### src/rtl/mac_vec_acc_if.sv
// Operand/result bundle for the vector MAC: the source drives pairs and
// clr, the engine returns running state and completed-vector results.
interface mac_vec_acc_if #(
   parameter int DATA_W = 8,
   parameter int ACC_W  = 16,
   parameter int LEN    = 4
);
   localparam int CNT_W = $clog2(LEN) + 1;

   logic              clr;
   logic              in_valid;
   logic [DATA_W-1:0] a;
   logic [DATA_W-1:0] b;
   logic [ACC_W-1:0]  acc;
   logic [CNT_W-1:0]  cnt;
   logic              carry;
   logic              done;
   logic [ACC_W-1:0]  result;
   logic              ovf;

   modport master (
      output clr, in_valid, a, b,
      input  acc, cnt, carry, done, result, ovf
   );

   modport slave (
      input  clr, in_valid, a, b,
      output acc, cnt, carry, done, result, ovf
   );
endinterface

### src/rtl/mac_vec_acc.sv
// Two-stage unsigned multiply-accumulate over LEN-pair vectors.
// Define MAC_SATURATE_EN to clamp overflowing vectors to all ones.
module mac_vec_acc #(
   parameter int DATA_W = 8,
   parameter int ACC_W  = 16,
   parameter int LEN    = 4
) (
   input logic          clk,
   input logic          reset,
   mac_vec_acc_if.slave bus
);
   localparam int CNT_W = $clog2(LEN) + 1;
   localparam int PW    = 2 * DATA_W;
   localparam int SW    = ACC_W + 1;

   logic [PW-1:0]    r_prod;
   logic             r_p_vld;
   logic [ACC_W-1:0] r_acc;
   logic [CNT_W-1:0] r_cnt;
   logic             r_carry;
   logic             r_done;
   logic [ACC_W-1:0] r_result;
   logic             r_ovf;

   logic [PW-1:0]    w_prod;
   logic [SW-1:0]    w_sum;
   logic             w_ovf;
   logic             w_last;
   logic [ACC_W-1:0] w_val;

   assign w_prod = PW'(bus.a) * PW'(bus.b);
   assign w_sum  = {1'b0, r_acc} + SW'(r_prod);
   assign w_ovf  = r_carry | w_sum[ACC_W];
   assign w_last = (r_cnt == CNT_W'(LEN - 1));

`ifdef MAC_SATURATE_EN
   // Once carry is set the vector stays pinned at all ones.
   assign w_val = w_ovf ? {ACC_W{1'b1}} : w_sum[ACC_W-1:0];
`else
   assign w_val = w_sum[ACC_W-1:0];
`endif

   always_ff @(posedge clk) begin
      if (reset) begin
         r_prod   <= '0;
         r_p_vld  <= 1'b0;
         r_acc    <= '0;
         r_cnt    <= '0;
         r_carry  <= 1'b0;
         r_done   <= 1'b0;
         r_result <= '0;
         r_ovf    <= 1'b0;
      end else begin
         r_done <= 1'b0;
         if (bus.clr) begin
            r_p_vld <= 1'b0;
            r_acc   <= '0;
            r_cnt   <= '0;
            r_carry <= 1'b0;
         end else begin
            r_p_vld <= bus.in_valid;
            if (bus.in_valid)
               r_prod <= w_prod;
            if (r_p_vld) begin
               if (w_last) begin
                  r_result <= w_val;
                  r_ovf    <= w_ovf;
                  r_done   <= 1'b1;
                  r_acc    <= '0;
                  r_cnt    <= '0;
                  r_carry  <= 1'b0;
               end else begin
                  r_acc   <= w_val;
                  r_cnt   <= r_cnt + CNT_W'(1);
                  r_carry <= w_ovf;
               end
            end
         end
      end
   end

   assign bus.acc    = r_acc;
   assign bus.cnt    = r_cnt;
   assign bus.carry  = r_carry;
   assign bus.done   = r_done;
   assign bus.result = r_result;
   assign bus.ovf    = r_ovf;
endmodule
### src/flat_wrapper.sv
// flat-port wrapper written by rule: the top's interface ports become plain ports
module mac_vec_acc_flat 
#(
   parameter int DATA_W = 8,
   parameter int ACC_W  = 16,
   parameter int LEN    = 4
)
  (clk, reset, bus_clr, bus_in_valid, bus_a, bus_b, bus_acc, bus_cnt, bus_carry, bus_done, bus_result, bus_ovf);
  mac_vec_acc_if #(.DATA_W(DATA_W), .ACC_W(ACC_W), .LEN(LEN)) bus_i ();
  input logic clk;
  input logic reset;
  input wire logic [$bits(bus_i.clr)-1:0] bus_clr;
  input wire logic [$bits(bus_i.in_valid)-1:0] bus_in_valid;
  input wire logic [$bits(bus_i.a)-1:0] bus_a;
  input wire logic [$bits(bus_i.b)-1:0] bus_b;
  output wire logic [$bits(bus_i.acc)-1:0] bus_acc;
  output wire logic [$bits(bus_i.cnt)-1:0] bus_cnt;
  output wire logic [$bits(bus_i.carry)-1:0] bus_carry;
  output wire logic [$bits(bus_i.done)-1:0] bus_done;
  output wire logic [$bits(bus_i.result)-1:0] bus_result;
  output wire logic [$bits(bus_i.ovf)-1:0] bus_ovf;
  assign bus_i.clr = bus_clr;
  assign bus_i.in_valid = bus_in_valid;
  assign bus_i.a = bus_a;
  assign bus_i.b = bus_b;
  assign bus_acc = bus_i.acc;
  assign bus_cnt = bus_i.cnt;
  assign bus_carry = bus_i.carry;
  assign bus_done = bus_i.done;
  assign bus_result = bus_i.result;
  assign bus_ovf = bus_i.ovf;
  mac_vec_acc #(.DATA_W(DATA_W), .ACC_W(ACC_W), .LEN(LEN)) u_core (.clk(clk), .reset(reset), .bus(bus_i));
endmodule
### config.mk
export PLATFORM = asap7
export DESIGN_NAME = mac_vec_acc_flat
export DESIGN_NICKNAME = d
export VERILOG_FILES = /design/src/rtl/mac_vec_acc_if.sv /design/src/rtl/mac_vec_acc.sv /design/src/flat_wrapper.sv
export SDC_FILE = /design/constraint.sdc
export NUM_CORES = 1
export LEC_CHECK = 0
export ABC_CLOCK_PERIOD_IN_PS = 430
export BUFFER_PORTS_ARGS = -buffer_cell BUFx2_ASAP7_75t_R
export CAP_MARGIN = 20
export CORE_ASPECT_RATIO = 0.6
export CORE_MARGIN = 1.2
export CORE_UTILIZATION = 50
export CORNER = BC
export CTS_CLUSTER_DIAMETER = 5
export CTS_CLUSTER_SIZE = 40
export DETAILED_ROUTE_END_ITERATION = 8
export PLACE_DENSITY = 0.77
export SLEW_MARGIN = 20
export SYNTH_ARGS = -nofsm -noshare
export SYNTH_HDL_FRONTEND = slang
export SYNTH_SLANG_ARGS = --single-unit
### constraint.sdc
# times in ps, capacitances in fF
create_clock -name clk -period 430 [get_ports clk]
set_clock_uncertainty 20 [all_clocks]
set_input_delay 64.5 -clock clk [delete_from_list [all_inputs] [get_ports clk]]
set_output_delay 64.5 -clock clk [all_outputs]
set_load 5 [all_outputs]
==> reports/metrics.yaml, run 1 <==
crit_arrival_ps: 459
num_rows: 33
period_share_pct: 102
fin_tns_setup_ps: -14.6
initial_core_util_pct: 52.4
hold_buffers: 0
end_kind: "flop"
regArea_um2: 16.0
finish.utilization_pct: 62.7
place_ws_ps: -67.5
synthArstFlopShare_pct: 0
synth_top_area_share_pct: 22.3
cts.reportedPaths.clkPinSlew_ps: 22
hpwl_mm: 1.13
drc: 0
ys_warn_count: 1
cts_tree: "done"
ant_nets: 0
grt_max_degree: 33
instances_no_fill: 789
nets: 783
coreArea_um2: 138
synth.avg_cell_area_um2: 0.120
crit_chain: "NOR2x1 > FAx1 > INVx1 > FAx1 > MAJx2 > MAJx2 > MAJx2 > MAJx2 > INVx2 > FAx1 > MAJx2 > MAJx2 > OA21x2 > OA31x2 > OR2x2 > FAx1 > XNOR2x2 > XNOR2x2 > NAND2x1 > OA211x2"
cts-root-buf: "BUFx4"
violations: "setup timing"
die_h_um: 11.7
fin_crit_ps: 441
clkPwrFrac_pct: 12.7
num_vias: 5243
overflow: 0
synthCells: 601
p_comb_share_pct: 63.4
area_growth_pct: 19.8
grt_pass1_wl_mm: 2.24
first_global_vias: 5112
maxSlewViolCount: 0
crit_top_cell: "MAJx2"
intPower_mw: 0.581
layout_common_cells: "114 x INVx1, 76 x BUFx3, 73 x AND2x2"
path_class: "reg2reg"
n_antenna_cell: 0
slew_headroom_pct: 56.7
synth_nets: 662
clock-sinks: 55
critPathMaxFanout: 3
required_ps: 448
die_area_um2: 209
synthDistinctLibCells: 38
p_leak_nw: 65.8
wl_mm: 1.34
h-tree-depth: 2
viasPerCell: 6.65
r2r_slack_ps: -11
worst_pin_slew_ps: 139
hold_path.class: "in2reg"
synthTopCellsByArea: "DFFHQNx1 22%, FAx1 12%, AND2x2 10%, XNOR2x2 9.8%, INVx1 7.0%"
place.port_buffers: 57
setup_ws_ps: -10.7
status: "finished with violations"
clkLatencyLatePin_ps: 45
setup_viol: 2
timing_hold_violations_final: 0
synthFlopType: "DFFHQNx1"
slowest_stage: "DFFHQNx1"
place.gp.congestion: 0.584
grt.total_usage_pct: 7.89
synth.largest_area_cell: "DFFHQNx1"
swShare_pct: 35.1
worstSetupStartpointType: "flop"
rsz0062_at_grt: "true"
p_seq_share_pct: 23.8
powerDensity_mw_per_mm2: 10400
wl_per_cell_um: 1.69
die_x_um: 17.9
fill_cells: 723
slowest_delay_ps: 43
syn_area_um2: 72.0
power.total_mw: 0.895
synth-seq-area-share_pct: 22.3
cts_buffers: 5
ys_ff_latch: 55
p_sw_mw: 0.314
final_common_cell: "INVx1"
io-pin-count: 58
drtIter0Drc: 103
firstDrtPassIters: 4
max_freq_mhz: 2270
multiInputGateArea_um2: 49.7
ir_drop_v: 0.00343
cap_violations: 0
dp_cells: 770
clockBufferDepth: 2
final_layout_size_suffix_gt1_share_pct: 51.9
## layer usage
| layer | GRT usage (%) | wire, µm |
|---|---|---|
| M5 | 1.64 | 40 |
| M4 | 2.33 | 120 |
| M2 | 20.0 | 576 |
| M6 | 0 | 0 |
| M3 | 14.5 | 600 |
| M7 | 0 | 0 |
## state kept, by name, summed over array words and instances, names as in the netlist
register	flops
u_core.bus.done	1
u_core.bus.acc	16
u_core.r_p_vld	1
u_core.bus.ovf	1
u_core.bus.carry	1
u_core.bus.result	16
u_core.bus.cnt	3
u_core.r_prod	16
## per-stage QoR
stage	area (µm²)	hold slack, ps
5_1_grt	86.3	19.7
2_1_floorplan	73.9	25.8
3_3_place_gp	83.0	26.6
3_5_place_dp	83.0	28.3
4_1_cts	84.1	19.6
6_report	86.3	20.9
## power groups by stage
stage          registers [mW]  logic, mW  clock network, mW
2_1_floorplan           0.220      0.450                  0
3_3_place_gp            0.221      0.544                  0
3_5_place_dp            0.221      0.551                  0
4_1_cts                 0.213      0.554              0.115
5_1_grt                 0.214      0.591              0.121
6_report                0.213      0.568              0.114
## cells in the mapped netlist (2+ instances only)
cell      number
OR3x1          5
AND2x4         2
XNOR2x2       44
OR2x2         12
OAI21x1        4
AND5x1         2
BUFx6f         2
OA21x2         6
XNOR2x1        3
AND4x1         3
NOR2x1        17
XOR2x2        14
OA211x2       30
AO221x1        4
OAI22x1        6
AO32x1         4
NAND2x1       38
OR4x1          2
AND2x2        86
MAJx2         21
OA22x2         3
AO21x1        28
INVx1        116
AO22x1         7
AND3x1        11
FAx1          41
BUFx2         23
AOI21x1        3
DFFHQNx1      55
## area by class of cell
| cell class | instances | area share [%] |
|---|---|---|
| well taps | 66 | 2.23 |
| repair buffers | 140 | 14.5 |
| inverters | 116 | 5.91 |
| clock buffers | 7 | 0.997 |
| clock inverters | 1 | 0.0845 |
| flip-flops and latches | 55 | 18.6 |
| multi-input cells | 404 | 57.7 |
## path summary, 6_finish.rpt
| kind | start | to | depth (start not counted) |
|---|---|---|---|
| max | u_core.bus.acc[0]$_SDFFE_PP0P_ | u_core.bus.result[15]$_SDFFE_PP0P_ | 20 |
| min | bus_in_valid | u_core.r_p_vld$_SDFF_PP0_ | 2 |
| max reg2reg | u_core.bus.acc[0]$_SDFFE_PP0P_ | u_core.bus.result[15]$_SDFFE_PP0P_ | 20 |
| min reg2reg | u_core.bus.acc[7]$_SDFFE_PP0P_ | u_core.bus.acc[7]$_SDFFE_PP0P_ | 2 |
## cell families (layout without fill, tap and decap cells)
| logic type | count (synthesis) | after routing | share of synthesized area, % |
|---|---|---|---|
| xor+xnor | 61 | 61 | 13.6 |
| simple gates | 181 | 181 | 22.6 |
| fa+ha+maj | 62 | 62 | 15.4 |
| flops | 55 | 55 | 22.3 |
| buf+inv | 142 | 264 | 9.90 |
| compound gates | 100 | 100 | 16.2 |
## what timing repair did
| item | CTS | global route |
|---|---|---|
| endpoints found under the hold margin | 0 | 0 |
| setup buffers | 2 | 10 |
| resized for setup | 0 | 30 |
| pin swaps | 9 | 35 |
| setup endpoints to repair | 4 | 6 |
## critical path, delay by kind of cell, from the launching register on
kind,cells,cell delay [ps]
flops,1,43
xor+xnor,2,54
compound gates,3,58
fa+ha+maj,10,196
simple gates,3,39
buf+inv,2,20
(Power assumes the default switching activity.)
==> run 2: changes to the inputs <==
--- a/config.mk
+++ b/config.mk
@@ -10,12 +10,12 @@
 export CAP_MARGIN = 20
 export CORE_ASPECT_RATIO = 0.6
 export CORE_MARGIN = 1.2
-export CORE_UTILIZATION = 50
+export CORE_UTILIZATION = 55
 export CORNER = BC
 export CTS_CLUSTER_DIAMETER = 5
 export CTS_CLUSTER_SIZE = 40
 export DETAILED_ROUTE_END_ITERATION = 8
-export PLACE_DENSITY = 0.77
+export PLACE_DENSITY = 0.87
 export SLEW_MARGIN = 20
 export SYNTH_ARGS = -nofsm -noshare
 export SYNTH_HDL_FRONTEND = slang
==> run 2 against run 1 <==
Clock-buffer cell count unchanged. The run still ends with setup timing unresolved. Design area decreased by 0.35%. Critical endpoint unchanged. Worst hold slack got worse by 1.4 ps. Setup slack improved by 0.51 ps. Sequential share of layout area increased by 0.066 points. Sequential power about the same. First-iteration DRC count increased by 8.7%. Total power decreased by 0.90%. Sequential cell count unchanged. Largest power group unchanged.
==> reports/metrics.yaml, run 2 (synthesized netlist as in run 1, its figures left out) <==
area_growth_pct: 19.3
die_area_um2: 193
instances_no_fill: 784
setup_viol: 1
num_vias: 5224
end_kind: "flop"
fin_crit_ps: 440
setup_ws_ps: -10.2
cts_buffers: 5
crit_arrival_ps: 457
hold_buffers: 0
hold_start: "bus_in_valid"
path_class: "reg2reg"
cts-root-buf: "BUFx4"
required_ps: 446
first_global_vias: 5080
ant_nets: 0
die_x_um: 17.2
hold_path.class: "in2reg"
coreArea_um2: 127
num_rows: 32
place.port_buffers: 57
initial_core_util_pct: 56.8
ir_drop_v: 0.00416
worstSetupStartpointType: "flop"
critPathMaxFanout: 3
grt_max_degree: 33
nets: 780
rsz0062_at_grt: "true"
place.gp.congestion: 0.566
r2r_slack_ps: -10
fin_tns_setup_ps: -10.2
firstDrtPassIters: 4
crit_start: "u_core.r_prod[0]$_SDFFE_PP0P_"
timing_hold_violations_final: 0
clock-sinks: 55
status: "finished with violations"
cts.reportedPaths.clkPinSlew_ps: 25
violations: "setup timing"
clockBufferDepth: 2
drtIter0Drc: 112
clkLatencyLatePin_ps: 45
overflow: 0
reg2reg_from: "u_core.r_prod[0]$_SDFFE_PP0P_"
final_layout_size_suffix_gt1_share_pct: 51.7
drc: 0
p_leak_nw: 65.6
period_share_pct: 102
cap_violations: 0
slew_headroom_pct: 46.6
layout_common_cells: "114 x INVx1, 75 x BUFx3, 72 x AND2x2"
io-pin-count: 58
final_area_um2: 86.0
wl_mm: 1.33
finish.utilization_pct: 67.8
powerDensity_mw_per_mm2: 10300
final_common_cell: "INVx1"
place_ws_ps: -72.3
wl_per_cell_um: 1.70
dp_cells: 764
grt_pass1_wl_mm: 2.24
maxSlewViolCount: 0
cts_tree: "done"
hpwl_mm: 1.12
max_freq_mhz: 2270
die_h_um: 11.3
h-tree-depth: 2
postPlaceCellArea_um2: 82.5
n_antenna_cell: 0
viasPerCell: 6.66
worst_pin_slew_ps: 171
grt.total_usage_pct: 8.49
==> run 2: cell count changes in the layout (fill, tap and decap cells not counted), sizes merged <==
| cell | change |
|---|---|
| BUF | -3 |
==> run 2: through the flow <==
step / hold slack, ps / power (mW)
after floorplan: 25.8 / 0.670
after global placement: 26.6 / 0.751
after detailed placement: 27.3 / 0.758
after CTS: 19.1 / 0.872
after global routing: 19.5 / 0.916
final: 19.5 / 0.887
==> run 2: path summary, 6_finish.rpt <==
kind / endpoint / depth (start not counted)
setup reg to reg: u_core.bus.result[15]$_SDFFE_PP0P_ / 20
setup / recovery: u_core.bus.result[15]$_SDFFE_PP0P_ / 20
hold reg to reg: u_core.bus.acc[7]$_SDFFE_PP0P_ / 2
hold / removal: u_core.r_p_vld$_SDFF_PP0_ / 2
==> run 2: power breakdown <==
| part | leakage (nW) | internal, mW | total (mW) | switching (mW) |
|---|---|---|---|---|
| Clock | 0.745 | 0.0507 | 0.114 | 0.0628 |
| Combinational | 55.8 | 0.321 | 0.560 | 0.239 |
| Sequential | 9.03 | 0.204 | 0.213 | 0.00952 |
==> run 2: per-layer routing <==
| metal | part of all wire [%] | routed length, µm | up-vias | track usage (%) |
|---|---|---|---|---|
| M7 | 0 | 0 | - | 0 |
| M3 | 48 | 646 | 274 | 16.9 |
| M6 | 0 | 0 | 0 | 0 |
| M4 | 10 | 133 | 40 | 2.35 |
| M5 | 2.0 | 27 | 0 | 1.20 |
| M2 | 39 | 525 | 2877 | 20.4 |
| M1 | - | - | 2033 | - |
==> run 2: what timing repair did <==
| item | in CTS | in global routing |
|---|---|---|
| setup endpoints to repair | 6 | 6 |
| setup buffers | 3 | 9 |
| gates resized for setup | 0 | 34 |
| pin swaps | 7 | 39 |
| hold endpoints to repair | 0 | 0 |
==> run 2: worst max-delay path: stages, from the launching register on <==
cell and delay, ps:
DFFHQNx1 42, NOR2x1 14, FAx1 14, INVx1 12
FAx1 18, MAJx2 25, MAJx2 21, MAJx2 21
MAJx2 20, INVx2 6, FAx1 15, MAJx2 24
MAJx2 21, OA21x2 19, OA31x2 18, OR2x2 18
FAx1 17, XNOR2x2 28, XNOR2x2 26, NAND2x1 7
OA211x2 23
==> run 2: layout make-up <==
| class | count | area (µm²) |
|---|---|---|
| Sequential cell | 55 | 16.0 |
| Tap cell | 64 | 1.87 |
| Timing Repair Buffer | 137 | 12.2 |
| Inverter | 116 | 5.10 |
| Fill cell | 613 | 40.9 |
| Multi-Input combinational cell | 404 | 49.8 |
| Clock inverter | 1 | 0.0729 |
| Clock buffer | 7 | 0.860 |
==> run 3: changes to the inputs <==
--- a/config.mk
+++ b/config.mk
@@ -5,7 +5,7 @@
 export SDC_FILE = /design/constraint.sdc
 export NUM_CORES = 1
 export LEC_CHECK = 0
-export ABC_CLOCK_PERIOD_IN_PS = 430
+export ABC_CLOCK_PERIOD_IN_PS = 380
 export BUFFER_PORTS_ARGS = -buffer_cell BUFx2_ASAP7_75t_R
 export CAP_MARGIN = 20
 export CORE_ASPECT_RATIO = 0.6
==> constraint.sdc (replaced) <==
# times in ps, capacitances in fF
create_clock -name clk -period 380 [get_ports clk]
set_clock_uncertainty 20 [all_clocks]
set_input_delay 57 -clock clk [delete_from_list [all_inputs] [get_ports clk]]
set_output_delay 57 -clock clk [all_outputs]
set_load 5 [all_outputs]
==> run 3 against run 2 <==
The run still ends with setup timing unresolved. Critical path depth unchanged. Via count increased by 4.2%. Register-to-register slack got worse by 52 ps. Worst hold slack got worse by 6.5 ps. Global-route usage increased by 0.82 points. Setup slack got worse by 52 ps. Clock power about the same. Sequential cell count unchanged. Critical path type unchanged. Largest cell class unchanged. Largest power group unchanged. Highest routed layer unchanged.
==> reports/metrics.yaml, run 3 (synthesized netlist as in run 1, its figures left out) <==
critical-path-top-delay-family: "adder cells"
first_global_vias: 5350
gr-usage-m3_pct: 19.6
grt.m2_usage_pct: 21.1
regArea_um2: 16.0
max_freq_mhz: 2260
crit_top_cell: "MAJx2"
required_ps: 398
drc: 0
die_x_um: 17.2
slowest_stage: "DFFHQNx1"
worst-path-buf-inv: 2
ant_nets: 0
rsz0062_at_grt: "true"
hold_buffers: 0
grt-busiest-layer: "M2"
coreArea_um2: 127
crit_arrival_ps: 459
r2r.worst_path.cells: 20
worstSetupStartpointType: "flop"
fill_cells: 594
cts_buffers: 5
nets: 803
power.total_mw: 1.04
h-tree-depth: 2
die_h_um: 11.3
ir_drop_v: 0.00366
slew_headroom_pct: 56.4
grt_use_m4_pct: 2.41
final_layout_size_suffix_gt1_share_pct: 53.3
die_area_um2: 193
status: "finished with violations"
num_vias: 5441
grt.total_usage_pct: 9.30
place_ws_ps: -106
postPlaceCellArea_um2: 84.1
fin_crit_ps: 442
layout_common_cells: "113 x INVx1, 91 x BUFx3, 66 x AND2x2"
drtIter0Drc: 66
wl_mm: 1.44
cap_violations: 0
powerDensity_mw_per_mm2: 11600
multiInputGateArea_um2: 50.1
end_kind: "flop"
clockBufferDepth: 2
violations: "setup timing"
overflow: 0
fin_tns_setup_ps: -398
area_growth_pct: 24.2
cts_tree: "done"
final_common_cell: "INVx1"
io-pin-count: 58
grt_max_degree: 33
p_leak_nw: 69.9
final_area_um2: 89.5
worst-path-stages: 20
maxSlewViolCount: 0
setup_viol: 15
hpwl_mm: 1.18
timing_hold_violations_final: 0
hold_path.class: "in2reg"
cts-root-buf: "BUFx4"
setup_ws_ps: -61.8
clkLatencyLatePin_ps: 45
worst_pin_slew_ps: 139
wl_per_cell_um: 1.78
grt_pass1_wl_mm: 2.41
place.port_buffers: 57
critPathMaxFanout: 3
cts.reportedPaths.clkPinSlew_ps: 22
firstDrtPassIters: 3
holdPathStages: 2
initial_core_util_pct: 56.8
path_class: "reg2reg"
clock-sinks: 55
crit_chain: "NOR2x1 > FAx1 > INVx1 > FAx1 > MAJx2 > MAJx2 > MAJx2 > MAJx2 > INVx2 > FAx1 > MAJx2 > MAJx2 > OA21x2 > OA31x2 > OR2x2 > FAx1 > XNOR2x2 > XNOR2x2 > NAND2x1 > OA211x2"
period_share_pct: 116
n_antenna_cell: 0
slowest_delay_ps: 43
place.gp.congestion: 0.567
num_rows: 32
viasPerCell: 6.74
[run 3: worst paths after layout]
check / from / endpoint / slack [ps]
worst max-delay path: u_core.bus.acc[0]$_SDFFE_PP0P_ / u_core.bus.result[15]$_SDFFE_PP0P_ / -62
worst min-delay path: bus_in_valid / u_core.r_p_vld$_SDFF_PP0_ / 13
worst max register to register: u_core.bus.acc[0]$_SDFFE_PP0P_ / u_core.bus.result[15]$_SDFFE_PP0P_ / -62
worst min register to register: u_core.bus.acc[7]$_SDFFE_PP0P_ / u_core.bus.acc[7]$_SDFFE_PP0P_ / 28
[run 3: per-layer routing]
metal  up-vias  routed length, µm
M7           -                  0
M6           0                  0
M5           0                 38
M4          46                141
M3         304                715
M2        3009                544
M1        2082                  -
[run 3: stage by stage]
| step | util (%) | cells | hold WS, ps |
|---|---|---|---|
| after floorplan | - | 601 | 25.8 |
| after global placement | 66.3 | 782 | 26.8 |
| after detailed placement | 66.3 | 782 | 27.4 |
| after CTS | 70.0 | 804 | 12.7 |
| after global routing | 70.5 | 807 | 12.1 |
| final | 70.5 | 807 | 13.1 |
[run 3: report_power, final]
group	internal [mW]	switching [mW]
combinational	0.393	0.285
sequential	0.231	0.0100
clock	0.0479	0.0694
total	0.672	0.364
[run 3: what timing repair did]
item,in CTS,in global routing
endpoints found under the setup margin,17,20
setup buffers,15,5
hold endpoints to repair,0,0
gates resized for setup,54,6
pin swaps,47,27
[run 3: final cells by class]
class,count,share of cell area [%]
clock buffers,8,0.912
inverters,116,5.72
multi-input cells,404,56.0
flip-flops and latches,55,17.9
well taps,64,2.09
repair buffers,160,17.4
